The PDK used here is ASAP7 with modified .lib files: the timing, capacitance and power values were changed, while the .lef, .gds and wire RC files are unchanged. All results below are for the modified .lib, and differ from what the original PDK gives.

### src/rtl/bank_mapper_pkg.sv
// Shared constants for the bank mapper: gate-array function codes,
// RAM configuration encodings and register reset values.
package bank_mapper_pkg;

   localparam logic [1:0] GA_FN_ROM = 2'b10;
   localparam logic [1:0] GA_FN_RAM = 2'b11;

   typedef logic [2:0] ram_cfg_t;

   localparam ram_cfg_t RAM_CFG_BASE    = 3'd0;
   localparam ram_cfg_t RAM_CFG_HI_EXT  = 3'd1;
   localparam ram_cfg_t RAM_CFG_ALL_EXT = 3'd2;
   localparam ram_cfg_t RAM_CFG_HI_SWAP = 3'd3;

   localparam logic     LROM_EN_RST = 1'b1;
   localparam logic     HROM_EN_RST = 1'b1;
   localparam ram_cfg_t RAM_CFG_RST = RAM_CFG_BASE;

endpackage

### src/rtl/bank_mapper_ram_map.sv
// Combinational RAM page mapping: (cfg, bank, block) -> expansion flag,
// expansion bank and 16 KB block.
module bank_mapper_ram_map
   import bank_mapper_pkg::*;
#(
   parameter int unsigned RAM_BANK_BITS = 3
) (
   input  logic [2:0]               cfg_i,
   input  logic [RAM_BANK_BITS-1:0] bank_i,
   input  logic [1:0]               blk_i,
   output logic                     ext_o,
   output logic [RAM_BANK_BITS-1:0] bank_o,
   output logic [1:0]               blk_o
);

   always_comb begin
      ext_o = 1'b0;
      blk_o = blk_i;
      if (cfg_i[2]) begin
         // cfg 4..7 open one expansion block in the &4000 window
         if (blk_i == 2'd1) begin
            ext_o = 1'b1;
            blk_o = cfg_i[1:0];
         end
      end else begin
         unique case (cfg_i)
            RAM_CFG_HI_EXT:  ext_o = (blk_i == 2'd3);
            RAM_CFG_ALL_EXT: ext_o = 1'b1;
            RAM_CFG_HI_SWAP: begin
               if (blk_i == 2'd3) ext_o = 1'b1;
               else if (blk_i == 2'd1) blk_o = 2'd3;
            end
            default: ;
         endcase
      end
   end

   assign bank_o = ext_o ? bank_i : '0;

endmodule

### src/rtl/bank_mapper.sv
// Z80-writable memory mapper: ROM enables, upper ROM select and 6128-style
// RAM banking, with a one-update-per-I/O-cycle write FSM.
module bank_mapper
   import bank_mapper_pkg::*;
#(
   parameter int unsigned RAM_BANK_BITS = 3,
   parameter int unsigned ROM_SEL_BITS  = 8
) (
   input  logic                     CLK,
   input  logic                     RESET_n,
   input  logic [15:0]              A,
   input  logic [7:0]               D,
   input  logic                     IORQ_n,
   input  logic                     MREQ_n,
   input  logic                     RD_n,
   input  logic                     WR_n,
   input  logic                     M1_n,
   output logic                     ROMEN_n,
   output logic                     RAMRD_n,
   output logic [ROM_SEL_BITS-1:0]  ROMSEL,
   output logic                     RAM_EXT,
   output logic [RAM_BANK_BITS-1:0] RAM_BANK,
   output logic [1:0]               RAM_BLK
);

   localparam logic [0:0] ST_IDLE   = 1'b0;
   localparam logic [0:0] ST_ACTIVE = 1'b1;

   logic                     iow;
   logic                     iow_q;
   logic [7:0]               d_q;
   logic [2:0]               a_q;
   logic [0:0]               state_q,   state_d;
   logic                     lrom_en_q, lrom_en_d;
   logic                     hrom_en_q, hrom_en_d;
   logic [ROM_SEL_BITS-1:0]  romsel_q,  romsel_d;
   ram_cfg_t                 ram_cfg_q, ram_cfg_d;
   logic [RAM_BANK_BITS-1:0] bank_q,    bank_d;
   logic                     ga_sel;
   logic                     rom;
   logic                     mem_rd;
   logic                     unused_addr;

   assign iow         = ~IORQ_n & ~WR_n & M1_n;
   assign unused_addr = ^A[12:0];

   // a_q holds A[15:13]: [2]=A15, [1]=A14, [0]=A13
   assign ga_sel = (a_q[2:1] == 2'b01);

   always_comb begin
      state_d   = state_q;
      lrom_en_d = lrom_en_q;
      hrom_en_d = hrom_en_q;
      romsel_d  = romsel_q;
      ram_cfg_d = ram_cfg_q;
      bank_d    = bank_q;
      unique case (state_q)
         ST_IDLE: begin
            if (iow_q) begin
               state_d = ST_ACTIVE;
               if (ga_sel && d_q[7:6] == GA_FN_ROM) begin
                  lrom_en_d = ~d_q[2];
                  hrom_en_d = ~d_q[3];
               end
               if (ga_sel && d_q[7:6] == GA_FN_RAM) begin
                  ram_cfg_d = d_q[2:0];
                  bank_d    = d_q[3 +: RAM_BANK_BITS];
               end
               if (!a_q[0]) romsel_d = d_q[ROM_SEL_BITS-1:0];
            end
         end
         default: begin
            if (!iow_q) state_d = ST_IDLE;
         end
      endcase
   end

   always_ff @(posedge CLK or negedge RESET_n) begin
      if (!RESET_n) begin
         iow_q     <= 1'b0;
         d_q       <= '0;
         a_q       <= '0;
         state_q   <= ST_IDLE;
         lrom_en_q <= LROM_EN_RST;
         hrom_en_q <= HROM_EN_RST;
         romsel_q  <= '0;
         ram_cfg_q <= RAM_CFG_RST;
         bank_q    <= '0;
      end else begin
         iow_q     <= iow;
         d_q       <= D;
         a_q       <= A[15:13];
         state_q   <= state_d;
         lrom_en_q <= lrom_en_d;
         hrom_en_q <= hrom_en_d;
         romsel_q  <= romsel_d;
         ram_cfg_q <= ram_cfg_d;
         bank_q    <= bank_d;
      end
   end

   assign rom     = (lrom_en_q & (A[15:14] == 2'b00)) | (hrom_en_q & (A[15:14] == 2'b11));
   assign mem_rd  = ~MREQ_n & ~RD_n;
   assign ROMEN_n = ~(rom & mem_rd);
   assign RAMRD_n = ~(~rom & mem_rd);
   assign ROMSEL  = romsel_q;

   bank_mapper_ram_map #(
      .RAM_BANK_BITS(RAM_BANK_BITS)
   ) u_ram_map (
      .cfg_i  (ram_cfg_q),
      .bank_i (bank_q),
      .blk_i  (A[15:14]),
      .ext_o  (RAM_EXT),
      .bank_o (RAM_BANK),
      .blk_o  (RAM_BLK)
   );

endmodule

### config.mk
export PLATFORM = asap7
export DESIGN_NAME = bank_mapper
export DESIGN_NICKNAME = d
export VERILOG_FILES = /design/src/rtl/bank_mapper_pkg.sv /design/src/rtl/bank_mapper_ram_map.sv /design/src/rtl/bank_mapper.sv
export SDC_FILE = /design/constraint.sdc
export NUM_CORES = 1
export LEC_CHECK = 0
export ABC_CLOCK_PERIOD_IN_PS = 700
export BC_NLDM_LIB_FILES = /design/modified/asap7sc7p5t_AO_RVT_FF_nldm_211120.lib /design/modified/asap7sc7p5t_INVBUF_RVT_FF_nldm_220122.lib /design/modified/asap7sc7p5t_OA_RVT_FF_nldm_211120.lib /design/modified/asap7sc7p5t_SIMPLE_RVT_FF_nldm_211120.lib /design/modified/asap7sc7p5t_SEQ_RVT_FF_nldm_220123.lib
export BUFFER_PORTS_ARGS = -buffer_cell BUFx2_ASAP7_75t_R
export CAP_MARGIN = 20
export CORE_MARGIN = 3
export CORE_UTILIZATION = 54
export CORNER = BC
export DETAILED_ROUTE_END_ITERATION = 10
export PLACE_DENSITY = 0.93
export REMOVE_ABC_BUFFERS = 1
export SYNTH_ARGS = -nofsm -noshare
export SYNTH_HDL_FRONTEND = slang
export SYNTH_HIERARCHICAL = 1
export SYNTH_MINIMUM_KEEP_SIZE = 0
export SYNTH_SLANG_ARGS = --single-unit
### constraint.sdc
# times in ps, capacitances in fF
create_clock -name CLK -period 700 [get_ports CLK]
set_clock_uncertainty 15 [all_clocks]
set_input_delay 70 -clock CLK [delete_from_list [all_inputs] [get_ports CLK]]
set_output_delay 70 -clock CLK [all_outputs]
set_load 1 [all_outputs]
### asap7_excerpts/config.mk
# From asap7/config.mk (excerpt)
# The design's config.mk overrides what is set with ?=.
export DONT_USE_CELLS          = *x1p*_ASAP7* *xp*_ASAP7*
export DONT_USE_CELLS          += SDF* ICG*
export PLACE_DENSITY ?= 0.60
export MIN_ROUTING_LAYER       ?= M2
export MIN_CLK_ROUTING_LAYER   ?= M4
export MAX_ROUTING_LAYER       ?= M7
### asap7_excerpts/tech.lef
# From asap7/lef/asap7_tech_1x_201209.lef (excerpt)
LAYER M1
  TYPE ROUTING ;
  DIRECTION VERTICAL ;
  PITCH 0.036 ;
  WIDTH 0.018 ;
END M1
LAYER M2
  TYPE ROUTING ;
  DIRECTION HORIZONTAL ;
  WIDTH 0.018 ;
  PITCH 0.045 0.036 ;
END M2
LAYER M3
  TYPE ROUTING ;
  DIRECTION VERTICAL ;
  PITCH 0.036 ;
  WIDTH 0.018 ;
END M3
LAYER M4
  TYPE ROUTING ;
  DIRECTION HORIZONTAL ;
  PITCH 0.048 ;
  WIDTH 0.024 ;
END M4
LAYER M5
  TYPE ROUTING ;
  DIRECTION VERTICAL ;
  PITCH 0.048 ;
  WIDTH 0.024 ;
END M5
LAYER M6
  TYPE ROUTING ;
  DIRECTION HORIZONTAL ;
  PITCH 0.064 ;
  WIDTH 0.032 ;
END M6
LAYER M7
  TYPE ROUTING ;
  DIRECTION VERTICAL ;
  PITCH 0.064 ;
  WIDTH 0.032 ;
  TYPE ROUTING ;
  DIRECTION VERTICAL ;
END M7
# From asap7/lef/asap7sc7p5t_28_R_1x_220121a.lef (excerpt)
SITE asap7sc7p5t
  CLASS CORE ;
  SIZE 0.054 BY 0.270 ;
END asap7sc7p5t
### asap7_excerpts/setRC.tcl
# From asap7/setRC.tcl (excerpt)
# kohm/um and fF/um, for estimates until the routed wires are extracted.
set_layer_rc -layer M2 -resistance 4.62311E-02 -capacitance 1.84542E-01
set_layer_rc -layer M3 -resistance 3.63251E-02 -capacitance 1.53955E-01
set_layer_rc -layer M4 -resistance 2.03083E-02 -capacitance 1.89434E-01
set_layer_rc -layer M5 -resistance 1.93005E-02 -capacitance 1.71593E-01
set_layer_rc -layer M6 -resistance 1.18619E-02 -capacitance 1.76146E-01
set_layer_rc -layer M7 -resistance 1.25311E-02 -capacitance 1.47030E-01
set_wire_rc -signal -resistance 3.23151E-02 -capacitance 1.73323E-01
set_wire_rc -clock -resistance 5.13971E-02 -capacitance 1.44549E-01
### asap7_excerpts/modified/cells.lib
/* Modified .lib (not the original ASAP7 values) */
/* Excerpt of the modified library that the flow read. It holds, for a selection of cell families,
   the type with the most instances after synthesis (run 1). It also covers part of the worst setup
   path after layout (run 1). Delay tables are given for some arcs of that path, cut to the rows and
   columns near its slews and loads. Of an arc's conditions, only those that set its delay on the
   path are kept. Further tables are examples, with their first few index points only. All files
   have the units and conditions of the first. Other cells, attributes and tables are omitted. */
/* /design/modified/asap7sc7p5t_AO_RVT_FF_nldm_211120.lib (modified) */
library (asap7sc7p5t_AO_RVT_FF_nldm_211120) {
  delay_model : table_lookup;
  capacitive_load_unit (1,ff);
  leakage_power_unit : "1pW";
  time_unit : "1ps";
  voltage_unit : "1V";
  nom_voltage : 0.77;
  lu_table_template (delay_template_7x7_x1) {
    variable_1 : input_net_transition;
    variable_2 : total_output_net_capacitance;
  }
  cell (AO21x1_ASAP7_75t_R) {
    area : 0.08748;
    leakage_power () {
      value : 127.123;
    }
    pin (Y) {
      direction : output;
      function : "(A1 * A2) + (B)";
      max_capacitance : 46.08;
    }
    pin (A1) {
      direction : input;
      capacitance : 0.713009;
    }
    pin (A2) {
      direction : input;
      capacitance : 0.729299;
    }
    pin (B) {
      direction : input;
      capacitance : 0.729632;
    }
  }
  cell (AO32x2_ASAP7_75t_R) {
    area : 0.13122;
    pin (Y) {
      direction : output;
      function : "(A1 * A2 * A3) + (B1 * B2)";
      max_capacitance : 92.16;
      timing () {
        related_pin : "B2";
        timing_sense : positive_unate;
        timing_type : combinational;
        when : "(A1 * A2 * !A3 * B1)";
        cell_fall (delay_template_7x7_x1) {
          index_1 ("20, 40");
          index_2 ("1.44, 2.88, 5.76");
          values ( \
            "51.9898, 56.9587, 64.8781", \
            "63.0181, 68.1074, 76.0864" \
          );
        }
      }
    }
    pin (A1) {
      direction : input;
      capacitance : 0.64621;
    }
    pin (A2) {
      direction : input;
      capacitance : 0.539976;
    }
    pin (A3) {
      direction : input;
      capacitance : 0.594797;
    }
    pin (B1) {
      direction : input;
      capacitance : 0.560463;
    }
    pin (B2) {
      direction : input;
      capacitance : 0.510176;
    }
  }
}
/* /design/modified/asap7sc7p5t_INVBUF_RVT_FF_nldm_220122.lib (modified) */
library (asap7sc7p5t_INVBUF_RVT_FF_nldm_211120) {
  lu_table_template (delay_template_7x7_x1) {
    variable_1 : input_net_transition;
    variable_2 : total_output_net_capacitance;
  }
  cell (BUFx12f_ASAP7_75t_R) {
    area : 0.26244;
    leakage_power () {
      value : 944.567;
    }
    pin (Y) {
      direction : output;
      function : "A";
      max_capacitance : 368.64;
    }
    pin (A) {
      direction : input;
      capacitance : 2.75786;
    }
  }
  cell (BUFx2_ASAP7_75t_R) {
    area : 0.0729;
    pin (Y) {
      direction : output;
      function : "A";
      max_capacitance : 92.16;
      timing () {
        related_pin : "A";
        timing_sense : positive_unate;
        timing_type : combinational;
        cell_fall (delay_template_7x7_x1) {
          index_1 ("5, 10, 20, 40");
          index_2 ("1.44, 2.88");
          values ( \
            "15.9402, 18.5705", \
            "17.8893, 20.5217", \
            "21.6087, 24.2515", \
            "27.2666, 30.0633" \
          );
        }
      }
    }
    pin (A) {
      direction : input;
      capacitance : 0.611665;
    }
  }
  cell (INVx1_ASAP7_75t_R) {
    area : 0.04374;
    leakage_power () {
      value : 33.9208;
    }
    pin (Y) {
      direction : output;
      function : "!A";
      max_capacitance : 46.08;
      timing () {
        related_pin : "A";
        timing_sense : negative_unate;
        timing_type : combinational;
        cell_rise (delay_template_7x7_x1) {
          index_1 ("10, 20, 40");
          index_2 ("2.88, 5.76");
          values ( \
            "15.6094, 25.0329", \
            "19.9321, 29.3606", \
            "26.5865, 37.9547" \
          );
        }
      }
    }
    pin (A) {
      direction : input;
      capacitance : 0.806785;
    }
  }
}
/* /design/modified/asap7sc7p5t_OA_RVT_FF_nldm_211120.lib (modified) */
library (asap7sc7p5t_OA_RVT_FF_nldm_211120) {
  lu_table_template (delay_template_7x7_x1) {
    variable_1 : input_net_transition;
    variable_2 : total_output_net_capacitance;
  }
  power_lut_template (power_template_7x7_x1) {
    variable_1 : input_transition_time;
    variable_2 : total_output_net_capacitance;
  }
  cell (OA21x2_ASAP7_75t_R) {
    area : 0.10206;
    leakage_power () {
      value : 146.807;
    }
    pin (Y) {
      direction : output;
      function : "(A1 * B) + (A2 * B)";
      max_capacitance : 92.16;
      timing () {
        related_pin : "A2";
        timing_sense : positive_unate;
        timing_type : combinational;
        cell_fall (delay_template_7x7_x1) {
          index_1 ("20, 40");
          index_2 ("1.44, 2.88");
          values ( \
            "32.9961, 36.7871", \
            "40.2664, 44.2153" \
          );
        }
      }
      internal_power () {
        related_pin : "B";
        when : "(!A1 * A2)";
        rise_power (power_template_7x7_x1) {
          index_1 ("5, 10, 20");
          index_2 ("1.44, 2.88, 5.76");
          values ( \
            "0.218889, 0.229019, 0.240307", \
            "0.212941, 0.222399, 0.234286", \
            "0.208147, 0.214914, 0.219083" \
          );
        }
      }
    }
    pin (A1) {
      direction : input;
      capacitance : 0.810048;
    }
    pin (A2) {
      direction : input;
      capacitance : 0.849522;
    }
    pin (B) {
      direction : input;
      capacitance : 0.833581;
    }
  }
}
/* /design/modified/asap7sc7p5t_SIMPLE_RVT_FF_nldm_211120.lib (modified) */
library (asap7sc7p5t_SIMPLE_RVT_FF_nldm_250407) {
  lu_table_template (delay_template_7x7) {
    variable_1 : input_net_transition;
    variable_2 : total_output_net_capacitance;
  }
  power_lut_template (power_template_7x7) {
    variable_1 : input_transition_time;
    variable_2 : total_output_net_capacitance;
  }
  cell (AND3x1_ASAP7_75t_R) {
    area : 0.08748;
    cell_leakage_power : 125.096;
    leakage_power () {
      value : 125.096;
    }
    pin (Y) {
      direction : output;
      function : "(A * B * C)";
      max_capacitance : 46.08;
      timing () {
        related_pin : "A";
        timing_sense : positive_unate;
        timing_type : combinational;
        cell_rise (delay_template_7x7) {
          index_1 ("5, 10, 20");
          index_2 ("0.72, 1.44, 2.88");
          values ( \
            "23.2499, 27.0286, 33.4809", \
            "25.1034, 28.8611, 35.3034", \
            "28.7776, 32.555, 39.0176" \
          );
        }
      }
    }
    pin (A) {
      direction : input;
      capacitance : 0.679455;
    }
    pin (B) {
      direction : input;
      capacitance : 0.636945;
    }
    pin (C) {
      direction : input;
      capacitance : 0.671234;
    }
  }
  cell (NAND2x1_ASAP7_75t_R) {
    area : 0.08748;
    cell_leakage_power : 157.729;
    leakage_power () {
      value : 157.729;
    }
    pin (Y) {
      direction : output;
      function : "(!A) + (!B)";
      max_capacitance : 46.08;
      timing () {
        related_pin : "A";
        timing_sense : negative_unate;
        timing_type : combinational;
        cell_rise (delay_template_7x7) {
          index_1 ("5, 10, 20");
          index_2 ("0.72, 1.44, 2.88");
          values ( \
            "13.4936, 16.9775, 23.7498", \
            "16.3455, 19.8503, 26.6686", \
            "21.3921, 25.5622, 32.6494" \
          );
        }
      }
      internal_power () {
        related_pin : "B";
        rise_power (power_template_7x7) {
          index_1 ("5, 10");
          index_2 ("0.72, 1.44");
          values ( \
            "0.178704, 0.195382", \
            "0.162989, 0.177458" \
          );
        }
      }
    }
    pin (A) {
      direction : input;
      capacitance : 1.5861;
    }
    pin (B) {
      direction : input;
      capacitance : 1.58841;
    }
  }
  cell (NOR2x1_ASAP7_75t_R) {
    area : 0.08748;
    pin (Y) {
      direction : output;
      function : "(!A * !B)";
      max_capacitance : 46.08;
      timing () {
        related_pin : "A";
        timing_sense : negative_unate;
        timing_type : combinational;
        cell_fall (delay_template_7x7) {
          index_1 ("20, 40, 80");
          index_2 ("0.72, 1.44, 2.88");
          values ( \
            "18.0911, 21.9287, 28.365", \
            "23.2875, 28.3377, 36.7023", \
            "30.344, 36.832, 47.8755" \
          );
        }
      }
    }
    pin (A) {
      direction : input;
      capacitance : 1.13302;
    }
    pin (B) {
      direction : input;
      capacitance : 1.14836;
    }
  }
  cell (NOR2x2_ASAP7_75t_R) {
    area : 0.1458;
    cell_leakage_power : 99.0882;
    leakage_power () {
      value : 99.0882;
    }
    pin (Y) {
      direction : output;
      function : "(!A * !B)";
      max_capacitance : 92.16;
    }
    pin (A) {
      direction : input;
      capacitance : 2.19264;
    }
    pin (B) {
      direction : input;
      capacitance : 2.31564;
    }
  }
  cell (OR3x1_ASAP7_75t_R) {
    area : 0.08748;
    cell_leakage_power : 92.4645;
    leakage_power () {
      value : 92.4645;
    }
    pin (Y) {
      direction : output;
      function : "(A) + (B) + (C)";
      max_capacitance : 46.08;
      timing () {
        related_pin : "A";
        timing_sense : positive_unate;
        timing_type : combinational;
        cell_rise (delay_template_7x7) {
          index_1 ("5, 10, 20");
          index_2 ("0.72, 1.44, 2.88");
          values ( \
            "11.9826, 14.4793, 19.159", \
            "13.6706, 16.1705, 20.8591", \
            "15.9763, 18.5122, 23.265" \
          );
        }
      }
    }
    pin (A) {
      direction : input;
      capacitance : 0.790971;
    }
    pin (B) {
      direction : input;
      capacitance : 0.741956;
    }
    pin (C) {
      direction : input;
      capacitance : 0.781984;
    }
  }
  cell (TIEHIx1_ASAP7_75t_R) {
    area : 0.04374;
    cell_leakage_power : 1.11565;
    leakage_power () {
      value : 1.11565;
    }
    pin (H) {
      direction : output;
      function : "1";
    }
  }
}
/* /design/modified/asap7sc7p5t_SEQ_RVT_FF_nldm_220123.lib (modified) */
library (asap7sc7p5t_SEQ_RVT_FF_nldm_220123) {
  lu_table_template (delay_template_7x7) {
    variable_1 : input_net_transition;
    variable_2 : total_output_net_capacitance;
  }
  power_lut_template (passive_power_template_7x1) {
    variable_1 : input_transition_time;
  }
  cell (DFFASRHQNx1_ASAP7_75t_R) {
    area : 0.37908;
    leakage_power () {
      value : 190.671;
    }
    pin (QN) {
      direction : output;
      function : "IQN";
      max_capacitance : 46.08;
      timing () {
        related_pin : "CLK";
        timing_sense : non_unate;
        timing_type : rising_edge;
        cell_fall (delay_template_7x7) {
          index_1 ("20, 40, 80");
          index_2 ("0.72, 1.44, 2.88");
          values ( \
            "66.5966, 72.9815, 83.2915", \
            "73.3612, 79.7407, 90.0358", \
            "82.3474, 88.7191, 99.0201" \
          );
        }
      }
    }
    pin (CLK) {
      direction : input;
      capacitance : 0.618877;
      internal_power () {
        when : "(!D * !RESETN * !SETN * !QN)";
        rise_power (passive_power_template_7x1) {
          index_1 ("5, 10");
          values ( \
            "0.24084, 0.237355" \
          );
        }
      }
    }
    pin (D) {
      direction : input;
      capacitance : 0.766818;
    }
    pin (RESETN) {
      direction : input;
      capacitance : 0.987578;
    }
    pin (SETN) {
      direction : input;
      capacitance : 1.43229;
    }
    ff (IQN,IQNN) {
      clear : "!SETN";
      clocked_on : "CLK";
      next_state : "!D";
      preset : "!RESETN";
    }
  }
}
The following results are with the modified .lib, not the original.
# Yosys cells after proc, flatten, opt, wreduce, memory -nomap -nowiden
# Index checks and enable logic that the tools add are counted.
[totals]
input_bits = 31
ff_bits = 29
out_inout_bits = 16
elab_cells = 53
[op_classes]
n_mux = 11
reduce_logical = 6
n_eq_ne = 8
bitwise = 19
[ops]
columns = ["operator", "count"]
rows = [
  ["1-bit NOT", 11],
  ["2-bit two-way mux", 5],
  ["3-bit AND reduction", 3],
  ["1-bit bitwise AND", 7],
  ["2-bit equality test, second input constant", 3],
  ["3-bit by 2-bit equality test with 1-bit output, second input constant", 2],
  ["2-bit by 1-bit equality test with 1-bit output, second input constant", 2],
  ["1-bit two-way mux", 4],
  ["3-bit by 1-bit equality test with 1-bit output, second input constant", 1],
  ["3-bit two-way mux", 1],
  ["1-bit case mux with 3 select lines", 1],
  ["1-bit logical AND", 2],
  ["2-bit zero test", 1],
  ["1-bit OR", 1],
]

# Depth between registers and ports, before layout
# Gate-level depths: netlist (run 1).
[depth]
word_depth = 6
depth_mapped = 6
mapped_depth_nobuf = 4

# By module
# Netlist (run 1), hierarchy kept.
[modules_own_cells]
columns = ["module", "area_per_inst_um2", "cells_per_inst", "instances", "seq_area_each_um2"]
rows = [
  ["bank_mapper", 16.927, 99, 1, 10.993],
  ["bank_mapper_ram_map", 1.196, 13, 1, 0.000],
]

# Least setup slack after synthesis (run 1)
# No wires, ideal clock.
[synth_timing]
path_type = "flip-flop to output port"
startpoint = "register ram_cfg_q[0]"
endpoint = "output port RAM_BANK[0]"
path_slack_ps = 418.7
arrival_time_ps = 196.3
path_stages_with_launch = 5
required_ps = 615.0
path_buffers = 0
path_cell_list = "DFFASRHQNx1 > INVx1 > NOR2x1 > AO32x2 > OA21x2"
[synth_via]
elab_chain_len = 4
[synth_rtl]
columns = ["element", "line_no", "rtl"]
rows = [
  ["start: declaration", "bank_mapper.sv:37", "ram_cfg_t ram_cfg_q, ram_cfg_d;"],
  ["start signal: assignment", "bank_mapper.sv:97", "ram_cfg_q <= ram_cfg_d;"],
  ["3-bit by 2-bit equality test with 1-bit output or 3-bit by 1-bit equality test with 1-bit output (tied branches)", "bank_mapper_ram_map.sv:26", "unique case (cfg_i)"],
  ["1-bit case mux with 3 select lines *", "bank_mapper_ram_map.sv:26", ""],
  ["1-bit two-way mux *", "bank_mapper_ram_map.sv:19", "if (cfg_i[2]) begin"],
  ["3-bit two-way mux *", "bank_mapper_ram_map.sv:38", "assign bank_o = ext_o ? bank_i : '0;"],
  ["end: declaration", "bank_mapper.sv:22", "output logic [RAM_BANK_BITS-1:0] RAM_BANK,"],
]
# Mark *: on every way between the ends. The rest lies on a longest branch, timed or not.

# Worst setup path after layout (run 1)
[layout_timing]
startpoint = "register ram_cfg_q[0]"
endpoint = "output port RAM_BANK[2]"
# Same word-level chain as after synthesis.

# The excerpt's cells in the synthesized netlist (run 1)
[synth_cell_usage]
columns = ["cell_type", "count", "total_area_um2"]
rows = [
  ["DFFASRHQNx1", 29, 10.993],
  ["INVx1", 23, 1.006],
  ["OA21x2", 18, 1.837],
  ["NAND2x1", 16, 1.400],
  ["AND3x1", 4, 0.350],
  ["OR3x1", 4, 0.350],
  ["AO21x1", 2, 0.175],
  ["BUFx12f", 1, 0.262],
  ["NOR2x2", 1, 0.146],
  ["AO32x2", 1, 0.131],
  ["NOR2x1", 1, 0.087],
  ["TIEHIx1", 1, 0.044],
  ["types not in the excerpt (10)", 11, 1.341],
  ["total", 112, 18.123],
]

# Slew, load and delay along the final worst setup path (run 1)
# With extracted wires. A load is pins plus wire; the timer also models wire resistance, so a delay can differ from the table's value at that load.
[layout_path_start]
path_type = "flip-flop to output port"
launch_clock_arrival_ps = 45.9
[layout_path_arcs]
columns = ["cell_type", "pins", "edge_in_out", "input_wire_delay_ps", "input_slew_ps", "output_load_fF", "cell_delay_ps"]
rows = [
  ["DFFASRHQNx1", "CLK to QN", "rise to fall", 0.0, 27.0, 0.84, 70.1],
  ["INVx1", "A to Y", "fall to rise", 0.1, 24.3, 4.91, 27.9],
  ["NOR2x1", "A to Y", "rise to fall", 0.8, 43.1, 0.60, 23.0],
  ["AO32x2", "B2 to Y", "fall to fall", 0.0, 24.2, 3.64, 61.3],
  ["OA21x2", "A2 to Y", "fall to fall", 0.3, 28.1, 0.79, 34.2],
  ["BUFx2", "A to Y", "fall to fall", 0.1, 10.7, 1.49, 18.2],
]
[layout_capture]
arrival_time_ps = 282.0
required_ps = 615.0
path_slack_ps = 333.0

The following results are with the modified .lib, not the original.
==> results of run 1 <==
-- worst max-delay path: cells and delay by family, from the launching register on --
| kind | cells | cell delay, ps |
|---|---|---|
| AOI/OAI and AO/OA | 2 | 95 |
| buffers and inverters | 2 | 46 |
| DFF | 1 | 70 |
| and+or+nand+nor | 1 | 23 |
-- logic make-up (layout without fill, tap and decap cells) --
| group | count (synthesis) | in the layout | share of synthesized area |
|---|---|---|---|
| flip-flops | 29 | 29 | 0.6066 |
| AO/OA/AOI/OAI | 22 | 22 | 0.1247 |
| buffers and inverters | 28 | 74 | 0.09413 |
| AND/OR/NAND/NOR | 32 | 32 | 0.1722 |
| other | 1 | 29 | 0.002414 |
-- sequential cells by signal (all words and copies together), names as in the netlist --
| signal | flops |
|---|---|
| ROMSEL | 8 |
| a_q | 3 |
| bank_q | 3 |
| d_q | 8 |
| hrom_en_q | 1 |
| iow_q | 1 |
| lrom_en_q | 1 |
| ram_cfg_q | 3 |
| state_q | 1 |
-- cell type report --
class                   count  area [um2]  area share
tie cells                  29       1.268     0.05370
repair buffers             42       3.062      0.1296
clock buffers               7      0.5978     0.02531
multi-input cells          54       5.380      0.2278
inverters                  24       1.094     0.04630
clock inverters             1     0.05832    0.002469
well taps                  40       1.166     0.04938
flip-flops and latches     29       10.99      0.4654
-- how the worst min path moves through the flow --
stage | startpoint | end | slack [ps] | depth (start not counted)
finish | A[15] | a_q[2] | 7 | 1
global placement | iow_q | state_q | 51 | 1
detailed placement | iow_q | state_q | 52 | 1
CTS | A[15] | a_q[2] | 5 | 1
global route | A[15] | a_q[2] | 4 | 1
floorplan | RESET_n | hrom_en_q | 13 | 0
-- through the flow --
step / instances / instance area, um2
after floorplan: 136 / 18.74
after global placement: 209 / 22.31
after detailed placement: 209 / 22.31
after CTS: 226 / 23.62
after global routing: 226 / 23.62
final: 226 / 23.62
-- routing by layer --
metal / routed length (um) / part of all wire
M3: 166 / 0.46
M4: 74 / 0.20
M6: 0 / 0
M2: 99 / 0.27
M7: 0 / 0
M5: 21 / 0.058
-- where the power goes --
| part | total (W) | internal [W] | switching, W |
|---|---|---|---|
| clock network | 0.0000378 | 0.0000135 | 0.0000243 |
| registers | 0.0000482 | 0.0000438 | 0.00000446 |
| logic | 0.0000354 | 0.0000166 | 0.0000188 |
-- cell usage in the layout, fill, tap and decap left out --
master / instances
AO21x1: 2
AND5x2: 1
TIEHIx1: 29
NOR2x2: 1
BUFx4f: 2
BUFx2: 47
OA211x2: 1
OR3x1: 4
NAND2x1: 16
INVx4: 1
AND2x2: 1
AO32x2: 1
NOR2x1: 1
INVx1: 23
AND3x1: 4
AND5x1: 1
DFFASRHQNx1: 29
INVx2: 1
OR2x2: 2
OA21x2: 18
AND4x2: 1
==> results.cfg, run 1 <==
[outcome]
status = completed

[sta]
fin_ws_ps = 333.0
finalCritPeriodShare = 0.5242
finalSetupViolCount = 0
hold_slack_ps = 6.665
tns_ps = 0
fmax_mhz = 2725
worst_slew_pin_slew_ps = 198.9
slew_viol_final = 0
grt_setup_unrepaired = no
min_period_ps = 367.0
report.final.hold_viol_count = 0
max-slew-margin-rel = 0.3784

[yosys]
ys_warn_count = 33
netlist.area_leader.share = 0.6066
ys_ff_latch = 29
yosysMostFrequentCell = DFFASRHQNx1
synthDistinctLibCells = 22
ys_seq_area_frac = 0.6066
ys_async_sr_fraction = 1.000
synth_area_leader_cell = DFFASRHQNx1
avgSynthCellArea_um2 = 0.1618
netlist_top_cells_area = DFFASRHQNx1 61%, OA21x2 10%, NAND2x1 7.7%
synthCells = 112
syn_area_um2 = 18.12
synth_ff_type = DFFASRHQNx1
synth_common_cells = 29 x DFFASRHQNx1, 23 x INVx1, 18 x OA21x2, 16 x NAND2x1

[cts]
clock_latency_ps = 46
clockRootBuffer = BUFx2
cts_buffers = 5
clock-sinks = 29
post-cts-setup-buffers = 0
cts_tree = done
cts.path.max_buffers = 2
cts_resized = 0
ctsHoldBuffers = 9
cts_htree_levels = 2
path_clk_slew_ps = 27

[routing]
drtIter0Drc = 22
totalWireLength_um = 362
final_antenna_net_count = 0
dr.pass1.iters = 2
vias = 1196
post_drt_wl_per_cell_um = 1.602
routed_via_density = 5.292
drc = 0

[global_routing]
grt_pass1_wl_um = 564
use_m3 = 0.05875
grt_busiest_layer = M3
grt_use_total = 0.03305
grt_overflow = 0
m4_usage = 0.03665
gr-usage-m2 = 0.05425
grt_pass1_vias = 1175
grt_max_degree = 30

[placement]
place.gp.congestion = 0.4762
dp_slack_ps = 391.3
dp_hpwl_um = 292.3
port_buffers = 33

[critical_path]
r2r_cells = 4
path_cells = INVx1, NOR2x1, AO32x2, OA21x2, BUFx2
cp_max_fo = 5
crit_slowest_cell = DFFASRHQNx1
r2r_end = ROMSEL[0]
startpoint = ram_cfg_q[0]
reg2reg_setup_slack_ps = 385
crit_end = RAM_BANK[2]
rr_startpoint = iow_q
cp-end-kind = primary output
cpPeakStageDelay_ps = 70
crit_type = flip-flop to primary output
startpoint_type = flip-flop
worstPathRequired_ps = 615
arrival_ps = 282

[final_layout]
synthToLayoutAreaGrowth_pct = 30.33
diodes = 0
drive_above_1_share = 0.4140
fin_nets = 216
fillers = 141
final_util = 0.7642

[flow_run]
max_cap_viol_count = 0

[floorplan]
io_pins = 47
rows = 20
initial_core_util = 0.5863
die-height_um = 11.79
core_um2 = 30.91
dieArea_um2 = 139.1
die_x_um = 11.79

[pwr]
ir_worst_vdd_v = 0.002412
p_leak_nw = 15.17
power_density_nw_per_um2 = 5143
power_w = 0.0001215

[hold_path]
hold_class = input pin to flip-flop
No activity file was read; power rests on OpenSTA's default activity.
==> run 2: changes to the inputs <==
- ABC_AREA: default -> 1
- ABC_CLOCK_PERIOD_IN_PS: 700 -> 345
- CORE_UTILIZATION: 54 -> 52
- PLACE_DENSITY: 0.93 -> 0.89
- clock period: 700 -> 345 ps (I/O delays scaled with it)
The following results are with the modified .lib, not the original.
==> results.cfg, run 2 <==
[sta]
worst_slew_pin_slew_ps = 165.4
fmax_mhz = 3126
max-slew-margin-rel = 0.4830
finalCritPeriodShare = 0.9271
fin_ws_ps = 25.14
grt_setup_unrepaired = no
slew_viol_final = 0
tns_ps = 0
min_period_ps = 319.9
finalSetupViolCount = 0
report.final.hold_viol_count = 0

[routing]
drtIter0Drc = 26
drc = 0
dr.pass1.iters = 3
totalWireLength_um = 419
dr.max_layer_used = M5
m2_length_um = 127
m3_length_um = 203
final_antenna_net_count = 0
post_drt_wl_per_cell_um = 1.486
routed_via_density = 5.011
vias = 1413
dr_wl_m4_um = 66

[cts]
clock_latency_ps = 45
cts_htree_levels = 2
cts_buffers = 5
cts.path.max_buffers = 2
clock-sinks = 29
cts_resized = 0
clockRootBuffer = BUFx2
path_clk_slew_ps = 25
post-cts-setup-buffers = 0
cts_tree = done

[floorplan]
io_pins = 47
dieArea_um2 = 149.2
initial_core_util = 0.5494
rows = 22
core_um2 = 36.57
die-height_um = 12.22
die_x_um = 12.22

[pwr]
p_leak_nw = 18.24
pwr-share-comb = 0.330
switching_share = 0.4146
ir_worst_vdd_v = 0.002728
p_clk_frac = 0.289
pwr-share-seq = 0.381
switching_power_w = 0.0001120
power_density_nw_per_um2 = 9693
p_int_w = 0.0001582

[outcome]
status = completed

[placement]
port_buffers = 33
place.gp.congestion = 0.4899
dp_slack_ps = 58.85
dp_hpwl_um = 313.1
dpl.cell_count = 233

[yosys]
synth_common_cells = 29 x DFFASRHQNx1, 29 x INVx1, 17 x OAI21x1, 9 x OR3x1, 8 x AND2x2
netlist_top_cells_area = DFFASRHQNx1 55%, OAI21x1 9.9%, INVx1 6.3%
ys_ff_latch = 29
syn_area_um2 = 20.09
synth_area_leader_cell = DFFASRHQNx1
netlist.area_leader.share = 0.5472
ys_warn_count = 33
ys_async_sr_fraction = 1.000
synth_ff_type = DFFASRHQNx1
avgSynthCellArea_um2 = 0.1522
synthCells = 132
ys_seq_area_frac = 0.5472
synthDistinctLibCells = 27

[critical_path]
arrival_ps = 270
cp_max_fo = 4
worstPathRequired_ps = 296
crit_type = flip-flop to primary output
cp-end-kind = primary output
startpoint_type = flip-flop

[final_layout]
layout_commonest_cell = BUFx2
drive_above_1_share = 0.4454
final_util = 0.7624
mostFrequentLayoutCells = 79 x BUFx2, 29 x DFFASRHQNx1, 29 x TIEHIx1, 29 x INVx1, 17 x OAI21x1
synthToLayoutAreaGrowth_pct = 38.75
fin_nets = 268
fin_cells = 282
fillers = 190
diodes = 0

[hold_path]
hold_class = input pin to flip-flop

[global_routing]
grt_use_total = 0.03564
grt_overflow = 0
grt_pass1_vias = 1452
grt_max_degree = 28
grt_pass1_wl_um = 671

[flow_run]
max_cap_viol_count = 0
==> run 2: through the flow <==
step | cell area, um2 | total power (W) | hold slack (ps)
after global placement | 24.22 | 0.0001848 | 17.12
after detailed placement | 24.22 | 0.0001870 | 17.25
after CTS | 27.80 | 0.0002719 | 0.5751
final | 27.88 | 0.0002702 | 2.984
after global routing | 27.88 | 0.0002821 | 1.269
after floorplan | 20.44 | 0.0001606 | -22.54
==> run 2: timing repair <==
action / CTS / global route
hold buffers: 40 / 1
endpoints found under the setup margin: 0 / 0
hold endpoints to repair: 39 / 1
==> run 2: worst paths after layout <==
check                        startpoint          end  slack [ps]  cells past startpoint
setup / recovery           ram_cfg_q[2]  RAM_BANK[0]          25                      6
setup reg to reg                  iow_q    ROMSEL[7]          57                      4
hold reg to reg               ROMSEL[3]    ROMSEL[3]          53                      1
max in group asynchronous       RESET_n    ROMSEL[6]         251                      5
min in group asynchronous       RESET_n    hrom_en_q           9                      5
hold / removal                   IORQ_n        iow_q           3                      4
==> run 2: critical path, stage by stage (launching register included) <==
cell and delay [ps]:
DFFASRHQNx1 85, INVx1 35, INVx2 15, AOI21x1 20, OR2x2 32, AOI21x1 16, BUFx2 22
==> run 2: power groups by stage <==
| stage | Sequential, W | Clock, W | Combinational (W) |
|---|---|---|---|
| 2_1_floorplan | 0.000104 | 0 | 0.0000570 |
| 3_3_place_gp | 0.000105 | 0 | 0.0000800 |
| 3_5_place_dp | 0.000105 | 0 | 0.0000816 |
| 4_1_cts | 0.000103 | 0.0000788 | 0.0000901 |
| 5_1_grt | 0.000104 | 0.0000828 | 0.0000950 |
| 6_report | 0.000103 | 0.0000780 | 0.0000892 |
==> run 2: cell families (layout without fill, tap and decap cells) <==
| family | after synthesis | in the layout | share of synthesized area |
|---|---|---|---|
| AOI/OAI and AO/OA | 24 | 24 | 0.1379 |
| buffers and inverters | 40 | 118 | 0.1263 |
| and+or+nand+nor | 38 | 38 | 0.1865 |
| other | 1 | 29 | 0.002177 |
| DFF | 29 | 29 | 0.5472 |
==> run 2: cell type report <==
class | instances | area [um2] | area share
well taps | 44 | 1.283 | 0.04603
multi-input cells | 62 | 6.517 | 0.2338
flip-flops and latches | 29 | 10.99 | 0.3944
clock buffers | 8 | 0.6707 | 0.02406
tie cells | 29 | 1.268 | 0.04550
inverters | 35 | 1.662 | 0.05962
repair buffers | 75 | 5.482 | 0.1967
==> run 2: metal layers <==
layer | global-route usage | up-vias
M7 | 0 | -
M6 | 0 | 0
M5 | 0.01811 | 0
M4 | 0.02949 | 19
M3 | 0.06993 | 65
M2 | 0.05844 | 750
M1 | - | 579
